### src/rtl/hilo_unit.sv
// hilo_unit
// Architectural HI/LO register pair with a two-slot pending-write pipeline
// (M slot, then W slot) ahead of the committed registers. The read port
// forwards the youngest pending write for each half, so a mfhi/mflo in EX
// sees a mult/div/mthi/mtlo issued one or two cycles earlier without a stall.
//
// Ports:
//   clk      clock, all state updates on the rising edge
//   rst      synchronous active-high reset, overrides stall
//   stall    freezes every register
//   flush_m  kills the write currently held in the M slot
//   ex_whl   write both halves from ex_hi / ex_lo (wins over mthi/mtlo)
//   ex_lo    low result from the ALU
//   ex_hi    high result from the ALU
//   ex_mthi  write HI from ex_src
//   ex_mtlo  write LO from ex_src
//   ex_src   rs operand for mthi/mtlo
//   rd_hi    read select, 1 = HI, 0 = LO
//   rd_data  forwarded value of the selected half (combinational)
//   hi, lo   committed registers
module hilo_unit #(
   parameter int N = 32
) (
   input  logic         clk,
   input  logic         rst,
   input  logic         stall,
   input  logic         flush_m,
   input  logic         ex_whl,
   input  logic [N-1:0] ex_lo,
   input  logic [N-1:0] ex_hi,
   input  logic         ex_mthi,
   input  logic         ex_mtlo,
   input  logic [N-1:0] ex_src,
   input  logic         rd_hi,
   output logic [N-1:0] rd_data,
   output logic [N-1:0] hi,
   output logic [N-1:0] lo
);

   // Index 1 is the HI half, index 0 is the LO half. Both halves run the
   // same pipeline, differing only in which ALU word and which mt* strobe
   // feed them.
   logic [N-1:0] ex_word  [2];
   logic         ex_mt    [2];
   logic [N-1:0] fwd_half [2];
   logic [N-1:0] com_half [2];

   assign ex_word[0] = ex_lo;
   assign ex_word[1] = ex_hi;
   assign ex_mt[0]   = ex_mtlo;
   assign ex_mt[1]   = ex_mthi;

   genvar gi;
   generate
      for (gi = 0; gi < 2; gi++) begin : g_half
         logic         m_v_reg;
         logic [N-1:0] m_d_reg;
         logic         w_v_reg;
         logic [N-1:0] w_d_reg;
         logic [N-1:0] c_reg;
         logic         cap_v_next;
         logic [N-1:0] cap_d_next;

         // ex_whl takes priority over the mt* strobes. If both mthi and
         // mtlo are set, each half independently picks up ex_src, which
         // gives the "write both from ex_src" behaviour for free.
         always_comb begin
            cap_v_next = ex_whl | ex_mt[gi];
            cap_d_next = ex_whl ? ex_word[gi] : ex_src;
         end

         always_ff @(posedge clk) begin
            if (rst) begin
               m_v_reg <= 1'b0;
               m_d_reg <= '0;
               w_v_reg <= 1'b0;
               w_d_reg <= '0;
               c_reg   <= '0;
            end else if (!stall) begin
               m_v_reg <= cap_v_next;
               m_d_reg <= cap_d_next;
               // An exception in MEM only cancels the valid; the data
               // moving into W is never looked at without it.
               w_v_reg <= m_v_reg & ~flush_m;
               w_d_reg <= m_d_reg;
               if (w_v_reg) begin
                  c_reg <= w_d_reg;
               end
            end
         end

         // Youngest valid write wins. EX inputs are deliberately not
         // forwarded: the reader is the EX instruction itself.
         assign fwd_half[gi] = m_v_reg ? m_d_reg :
                               w_v_reg ? w_d_reg : c_reg;
         assign com_half[gi] = c_reg;
      end
   endgenerate

   assign rd_data = rd_hi ? fwd_half[1] : fwd_half[0];
   assign hi      = com_half[1];
   assign lo      = com_half[0];

endmodule

### config.mk
export PLATFORM = ihp-sg13g2
export DESIGN_NAME = hilo_unit
export DESIGN_NICKNAME = d
export VERILOG_FILES = /design/src/rtl/hilo_unit.sv
export SDC_FILE = /design/constraint.sdc
export NUM_CORES = 1
export LEC_CHECK = 0
export BUFFER_PORTS_ARGS = -buffer_cell sg13g2_buf_2
export CAP_MARGIN = 10
export CORE_ASPECT_RATIO = 1.4
export CORE_UTILIZATION = 29
export DETAILED_ROUTE_END_ITERATION = 16
export HOLD_SLACK_MARGIN = 0.02
export SYNTH_ARGS = -nofsm -noshare
export SYNTH_HDL_FRONTEND = slang
export SYNTH_SLANG_ARGS = --single-unit
### constraint.sdc
create_clock -name clk -period 0.86 [get_ports clk]
set_clock_uncertainty 0.05 [all_clocks]
set_input_delay 0.086 -clock clk [delete_from_list [all_inputs] [get_ports clk]]
set_output_delay 0.086 -clock clk [all_outputs]
set_load 0.005 [all_outputs]
* Word-level counts from Yosys, hierarchy flattened
Cells that the tools add are included.
Widths: inputs -> output; s select.
** Storage, ports and cells
- Word-level logic and storage cells :: 22
- Output and inout port bits :: 96
- Flip-flop bits (word level) :: 196
- Input bits :: 104
** Cells by class
- Bitwise gates (word level) :: 5
- Mux-type cells :: 7
** Operators with widths (count)
- $mux 32 :: 7
- $and 1x1->1 :: 2
- $or 1x1->1 :: 2
- $not 1->1 :: 1

* Depth between registers and ports, before layout
Gate-level depths: netlist (run 1).
- Word-level depth :: 3
- Gate-level depth with buffers :: 6
- Mapped depth without buffers :: 3

* Least setup slack after synthesis (run 1)
OpenSTA, ideal clock, no wires.
- Path kind :: reg-to-output
- Start :: register g_half[1].w_v_reg
- End :: output rd_data[10]
- Data required time :: 724 ps
- Path slack :: -19 ps
- Stages on the path, launching flop included :: 6
- Arrival :: 743 ps
- Buffers on the path :: 2
- Cell sequence :: dfrbpq_1 buf_16 buf_16 mux2_1 mux2_1 mux2_1
** Between the ends
- Longest elaborated chain between the ends :: 3
** RTL lines
- from (decl) :: line 58 : logic w_v_reg;
- from (signal assigned) :: line 84 : w_v_reg <= m_v_reg & ~flush_m;
- $mux 32
- $mux 32 :: line 94 : assign fwd_half[gi] = m_v_reg ? m_d_reg :
- $mux 32 :: line 100 : assign rd_data = rd_hi ? fwd_half[1] : fwd_half[0];
- to (decl) :: line 35 : output logic [N-1:0] rd_data,
Every way passes these cells.

* Final worst setup path (run 1)
- Start :: register g_half[0].w_v_reg
- End :: output rd_data[26]
** Between the ends
- Longest elaborated chain between the ends :: 3
** RTL lines (line)
- from (decl) :: 58
- from (signal assigned) :: 84
- $mux 32
- $mux 32 :: 94
- $mux 32 :: 100
Every way passes these cells.

==> results of run 1 <==
metrics by stage:
stage,power (mW),cells,setup slack (ns)
final,27.0,1732,-0.517
after global routing,27.7,1732,-0.625
after CTS,27.0,1714,-0.570
after detailed placement,15.2,1618,-0.220
after global placement,15.1,1618,-0.201
after floorplan,14.3,1305,0.00722
final timing paths:
kind / end / slack [ns] / cells after the start
setup / recovery: rd_data[26] / -0.52 / 6
hold / removal: g_half[1].m_d_reg[9] / 0.06 / 4
setup reg to reg: hi[7] / -0.21 / 8
hold reg to reg: lo[0] / 0.25 / 2
kinds of logic after synthesis:
group                  Yosys count  synth area share
AND/OR/NAND/NOR                398             0.155
multiplexers                   224             0.201
flip-flops                     196             0.473
AO/OA/AOI/OAI                  194            0.0870
buffers and inverters           97            0.0833
other                            1          0.000358
synth_stat cells:
cell type  count  share of area
a21oi_1      128          0.057
a22oi_1        2         0.0011
buf_1         18         0.0064
buf_16        13          0.029
buf_2         33          0.015
buf_4         10         0.0072
buf_8         22          0.026
dfrbpq_1     196           0.47
inv_1          1        0.00027
mux2_1       221           0.20
mux2_2         3         0.0030
nand2_1      192          0.069
nand2b_1     130          0.058
nor2_1        66          0.024
nor2b_1        4         0.0018
nor2b_2        2         0.0013
nor3_1         4         0.0018
o21ai_1       64          0.029
tiehi          1        0.00036
worst max-delay path: stages, from the launching register on:
cell      delay (ns)
dfrbpq_2        0.21
buf_16          0.10
buf_16          0.08
mux2_1          0.16
mux2_1          0.15
mux2_1          0.16
buf_2           0.09
cell type report:
class / count / area [um^2]
Sequential cell: 196 / 9620
Inverter: 1 / 5.44
Clock inverter: 4 / 21.8
Multi-Input combinational cell: 816 / 9400
Timing Repair Buffer: 468 / 6430
Clock buffer: 51 / 2240
Tie cell: 196 / 1420
Fill cell: 4144 / 40100
metal layers:
| metal | GRT usage | wire length, um |
|---|---|---|
| Metal4 | 0.00145 | 969 |
| Metal5 | 0 | 0 |
| Metal3 | 0.103 | 19600 |
| Metal2 | 0.191 | 29800 |
power by group through the flow:
stage | registers, mW | logic [mW] | clock network, mW
2_1_floorplan | 13.0 | 1.32 | 0
3_3_place_gp | 13.0 | 2.12 | 0
3_5_place_dp | 13.0 | 2.14 | 0
4_1_cts | 12.9 | 2.27 | 11.8
5_1_grt | 13.0 | 2.52 | 12.2
6_report | 13.0 | 2.33 | 11.7
cells in the final DEF (no fill, tap or decap):
| master | n |
|---|---|
| buf_16 | 67 |
| a21oi_2 | 42 |
| dlygate4sd3_1 | 42 |
| a22oi_1 | 2 |
| o21ai_1 | 64 |
| dfrbpq_2 | 10 |
| buf_2 | 227 |
| nor2b_2 | 2 |
| nor2b_1 | 4 |
| dfrbpq_1 | 186 |
| nand2b_2 | 1 |
| inv_1 | 5 |
| nand2b_1 | 129 |
| buf_4 | 9 |
| nand2_1 | 144 |
| buf_1 | 83 |
| nand2_2 | 48 |
| a21oi_1 | 86 |
| buf_8 | 91 |
| mux2_1 | 219 |
| tiehi | 196 |
| nor3_1 | 4 |
| nor2_1 | 66 |
| mux2_2 | 5 |
what timing repair did:
action,CTS,global route
endpoints found under the setup margin,101,114
hold buffers,29,13
endpoints found under the hold margin,21,12
pin swaps,10,0
setup buffers,14,7
resized for setup,72,87
==> flow_metrics.env, run 1 <==
export IMPL_postSynthCellCount=1110
export IMPL_p_int_mw=22.4
export IMPL_critPathRequiredTime_ns=0.72
export IMPL_yosys_register_bits=196
export IMPL_slew_headroom=0.915
export IMPL_antenna_found_initial=0
export IMPL_rsz0062_at_grt="true"
export IMPL_place_congestion=0.540
export IMPL_ir_worst_vdd_uv=22000
export IMPL_fanout_violations=1
export IMPL_cts_max_level=5
export IMPL_clk_latency_ns=0.30
export IMPL_via_per_inst=5.37
export IMPL_synth_distinct_cells=19
export IMPL_max_clock_freq_mhz=726
export IMPL_setup_worst_path_class="flop to output pin"
export IMPL_tns_ns=-22.46
export IMPL_start_kind="flop"
export IMPL_status="finished, violations left"
export IMPL_setup_violations=96
export IMPL_die_w_um=259
export IMPL_clk_pin_slew_worst_paths_ns=0.02
export IMPL_vias=9294
export IMPL_violations="fanout limit, setup timing"
export IMPL_initial_utilization=0.293
export IMPL_yosys_warnings=1
export IMPL_ios=200
export IMPL_r2r_start="g_half[1].w_v_reg"
export IMPL_switching_power_mw=4.55
export IMPL_fin_area_um2=29100
export IMPL_p_clk_frac=0.433
export IMPL_worstMarginPinSlew_ns=0.213
export IMPL_p_sw_frac=0.169
export IMPL_crit_start="g_half[0].w_v_reg"
export IMPL_yosysSeqAreaShare=0.473
export IMPL_holdCritPathClass="input pin to flop"
export IMPL_dp_hpwl_mm=39.1
export IMPL_min_from="ex_hi[9]"
export IMPL_whs_ns=0.0562
export IMPL_final_nets=1832
export IMPL_cts_sinks=196
export IMPL_drtPass1Iterations=5
export IMPL_drt_iter0_drc=469
export IMPL_grt_use_total=0.0721
export IMPL_wirelength_mm=50.4
export IMPL_dpl_cell_area_um2=25100
export IMPL_antenna_cells=0
export IMPL_cts_max_path_buffers=3
export IMPL_finalCritPeriodShare=1.60
export IMPL_grt_pass1_wl_mm=72.6
export IMPL_synth_area_um2=20300
export IMPL_powerDensity_nw_per_um2=926
export IMPL_p_leak_nw=2760
export IMPL_die_area_um2=89900
export IMPL_cts_buffers=49
export IMPL_comb_power_share=0.086
export IMPL_utilization=0.421
export IMPL_routedWlPerCell_um=29.1
export IMPL_nWellTaps=0
export IMPL_grt_pass1_vias=9588
export IMPL_p_seq_frac=0.480
export IMPL_layout_min_cycle_time_ns=1.38
export IMPL_max_cap_violations=0
export IMPL_cts_tree="done"
export IMPL_drive_gt1_frac=0.290
export IMPL_crit_fanout=8
export IMPL_ant_nets=0
export IMPL_die_y_um=348
export IMPL_final_setup_worst_slack_ns=-0.517
export IMPL_num_rows=82
export IMPL_syn_to_final_growth_pct=43.6
export IMPL_overflow=0
export IMPL_hold_viol_final=0
export IMPL_core_area_um2=69200
export IMPL_grt_max_degree=17
export IMPL_arrival_ns=1.24
export IMPL_end_kind="output pin"
export IMPL_report_final_slew_viol_count=0
export IMPL_numPortBuffers=199
export IMPL_avgSynthCellArea_um2=18.3
export IMPL_drc=0
export IMPL_cts_root_buf="buf_16"
(Power assumes the default switching activity.)
==> run 2, diff against run 1 <==
clock period = 1.4 ns   (was 0.86 ns; I/O delays follow)
==> run 2 against run 1 <==
Net effect: the flow still finishes with violations (fanout limit, setup timing); design area fell by 11%; clock power down 39%; worst hold slack gained 0.029 ns; largest power group unchanged.
==> flow_metrics.env, run 2 (synthesis gave the netlist of run 1 again) <==
export IMPL_grt_max_degree=17
export IMPL_ir_worst_vdd_uv=8580
export IMPL_max_cap_violations=0
export IMPL_worstMarginPinSlew_ns=0.222
export IMPL_wl_metal4_um=608
export IMPL_min_from="ex_mthi"
export IMPL_r2r_start="g_half[0].w_v_reg"
export IMPL_layout_min_cycle_time_ns=1.43
export IMPL_nWellTaps=0
export IMPL_die_y_um=348
export IMPL_die_area_um2=89900
export IMPL_slew_headroom=0.911
export IMPL_num_rows=82
export IMPL_r2r_cells=7
export IMPL_max_clock_freq_mhz=698
export IMPL_drt_iter0_drc=376
export IMPL_holdCritPathClass="input pin to flop"
export IMPL_drc=0
export IMPL_numPortBuffers=199
export IMPL_place_congestion=0.553
export IMPL_clk_latency_ns=0.30
export IMPL_overflow=0
export IMPL_die_w_um=259
export IMPL_start_kind="flop"
export IMPL_final_nets=1722
export IMPL_syn_to_final_growth_pct=27.8
export IMPL_setup_violations=10
export IMPL_cts_root_buf="buf_16"
export IMPL_crit_fanout=8
export IMPL_hold_viol_final=0
export IMPL_antenna_found_initial=0
export IMPL_holdPathEnd="g_half[1].m_v_reg"
export IMPL_layoutNonFillerInstCount=1620
export IMPL_core_area_um2=69200
export IMPL_slowest_delay_ns=0.24
export IMPL_cts_max_path_buffers=3
export IMPL_ant_nets=0
export IMPL_clk_pin_slew_worst_paths_ns=0.02
export IMPL_slowest_stage="dfrbpq_2"
export IMPL_setup_worst_path_class="flop to output pin"
export IMPL_rsz0062_at_grt="true"
export IMPL_layout_commonest_cell="buf_2"
export IMPL_finalCritPeriodShare=1.02
export IMPL_violations="fanout limit, setup timing"
export IMPL_powerDensity_nw_per_um2=627
export IMPL_end_kind="output pin"
export IMPL_routedWlPerCell_um=28.5
export IMPL_dp_hpwl_mm=36.5
export IMPL_fanout_violations=1
export IMPL_wirelength_mm=46.1
export IMPL_wl_metal2_mm=26.1
export IMPL_final_cell_mix="232 x buf_2, 220 x mux2_1, 196 x tiehi"
export IMPL_dpl_cell_count=1553
export IMPL_top_layer="Metal4"
export IMPL_status="finished, violations left"
export IMPL_initial_utilization=0.293
export IMPL_report_final_slew_viol_count=0
export IMPL_antenna_cells=0
export IMPL_regToRegEndpoint="lo[3]"
export IMPL_cts_tree="done"
export IMPL_grt_pass1_wl_mm=68.5
export IMPL_arrival_ns=1.24
export IMPL_drtPass1Iterations=4
export IMPL_critPathMostFrequentCell="mux2_1"
export IMPL_worstPathCellList="buf_4 > mux2_1 > mux2_1 > mux2_1 > buf_2"
export IMPL_cts_sinks=196
export IMPL_r2r_slack_ns=0.14
export IMPL_hold_depth=3
export IMPL_final_setup_worst_slack_ns=-0.0326
export IMPL_grt_pass1_vias=9332
export IMPL_grt_use_total=0.0672
export IMPL_wl_metal3_mm=19.5
export IMPL_vias=8822
export IMPL_cts_max_level=5
export IMPL_critPathRequiredTime_ns=1.21
export IMPL_via_per_inst=5.45
export IMPL_ios=200
export IMPL_p_leak_nw=2880
export IMPL_fillCellCount=4335
export IMPL_drive_gt1_frac=0.201
export IMPL_cts_buffers=49
export IMPL_whs_ns=0.0853
## run 2: routing by layer
layer   vias up  global-route usage
Metal1     4728                   -
Metal2     3996               0.173
Metal3       98               0.102
Metal4        0                   0
Metal5        -                   0
## run 2: layout make-up
type | count | area (um^2) | share of cell area
Tie cell | 196 | 1420 | 0.0549
Clock inverter | 4 | 21.8 | 0.000840
Sequential cell | 196 | 9610 | 0.371
Inverter | 1 | 5.44 | 0.000210
Clock buffer | 49 | 2220 | 0.0858
Timing Repair Buffer | 358 | 3640 | 0.140
Multi-Input combinational cell | 816 | 8990 | 0.347
## run 2: what timing repair did
action	CTS	global route
setup endpoints to repair	32	37
cloned	0	0
hold endpoints to repair	5	0
pin swaps	0	0
setup buffers	6	4
resized for setup	27	4
hold buffers	4	0
## run 2: how the worst max path moves through the flow
stage | start | to | slack [ns] | depth (start not counted)
after detailed placement | g_half[1].w_v_reg | rd_data[30] | 0.05 | 5
after CTS | g_half[1].w_v_reg | rd_data[30] | -0.10 | 5
final | g_half[1].w_v_reg | rd_data[30] | -0.03 | 5
after global placement | g_half[1].w_v_reg | rd_data[30] | 0.1 | 5
after floorplan | g_half[1].w_v_reg | rd_data[10] | 0.47 | 5
after global routing | g_half[1].w_v_reg | rd_data[30] | -0.14 | 5
## run 2: critical path: cells and delay by family, from the launching register on
kind     cells  cell delay, ns
mux          3            0.46
flops        1            0.24
buf+inv      2            0.25
## run 2: through the flow
| stage | util | power (mW) | setup WS, ns | TNS, ns | cell area (um^2) |
|---|---|---|---|---|---|
| 6_report | 0.375 | 16.2 | -0.0326 | -0.161 | 25900 |
| 5_1_grt | 0.375 | 16.7 | -0.140 | -3.24 | 25900 |
| 4_1_cts | 0.373 | 16.3 | -0.105 | -2.09 | 25800 |
| 3_5_place_dp | 0.336 | 9.10 | 0.0517 | 0 | 23300 |
| 3_3_place_gp | 0.336 | 9.08 | 0.0952 | 0 | 23300 |
| 2_1_floorplan | - | 8.77 | 0.467 | 0 | 21700 |
## run 2: power by group
part	switching (mW)	internal, mW
logic	0.532	0.605
registers	0.111	7.84
clock network	2.07	5.08
total	2.71	13.5
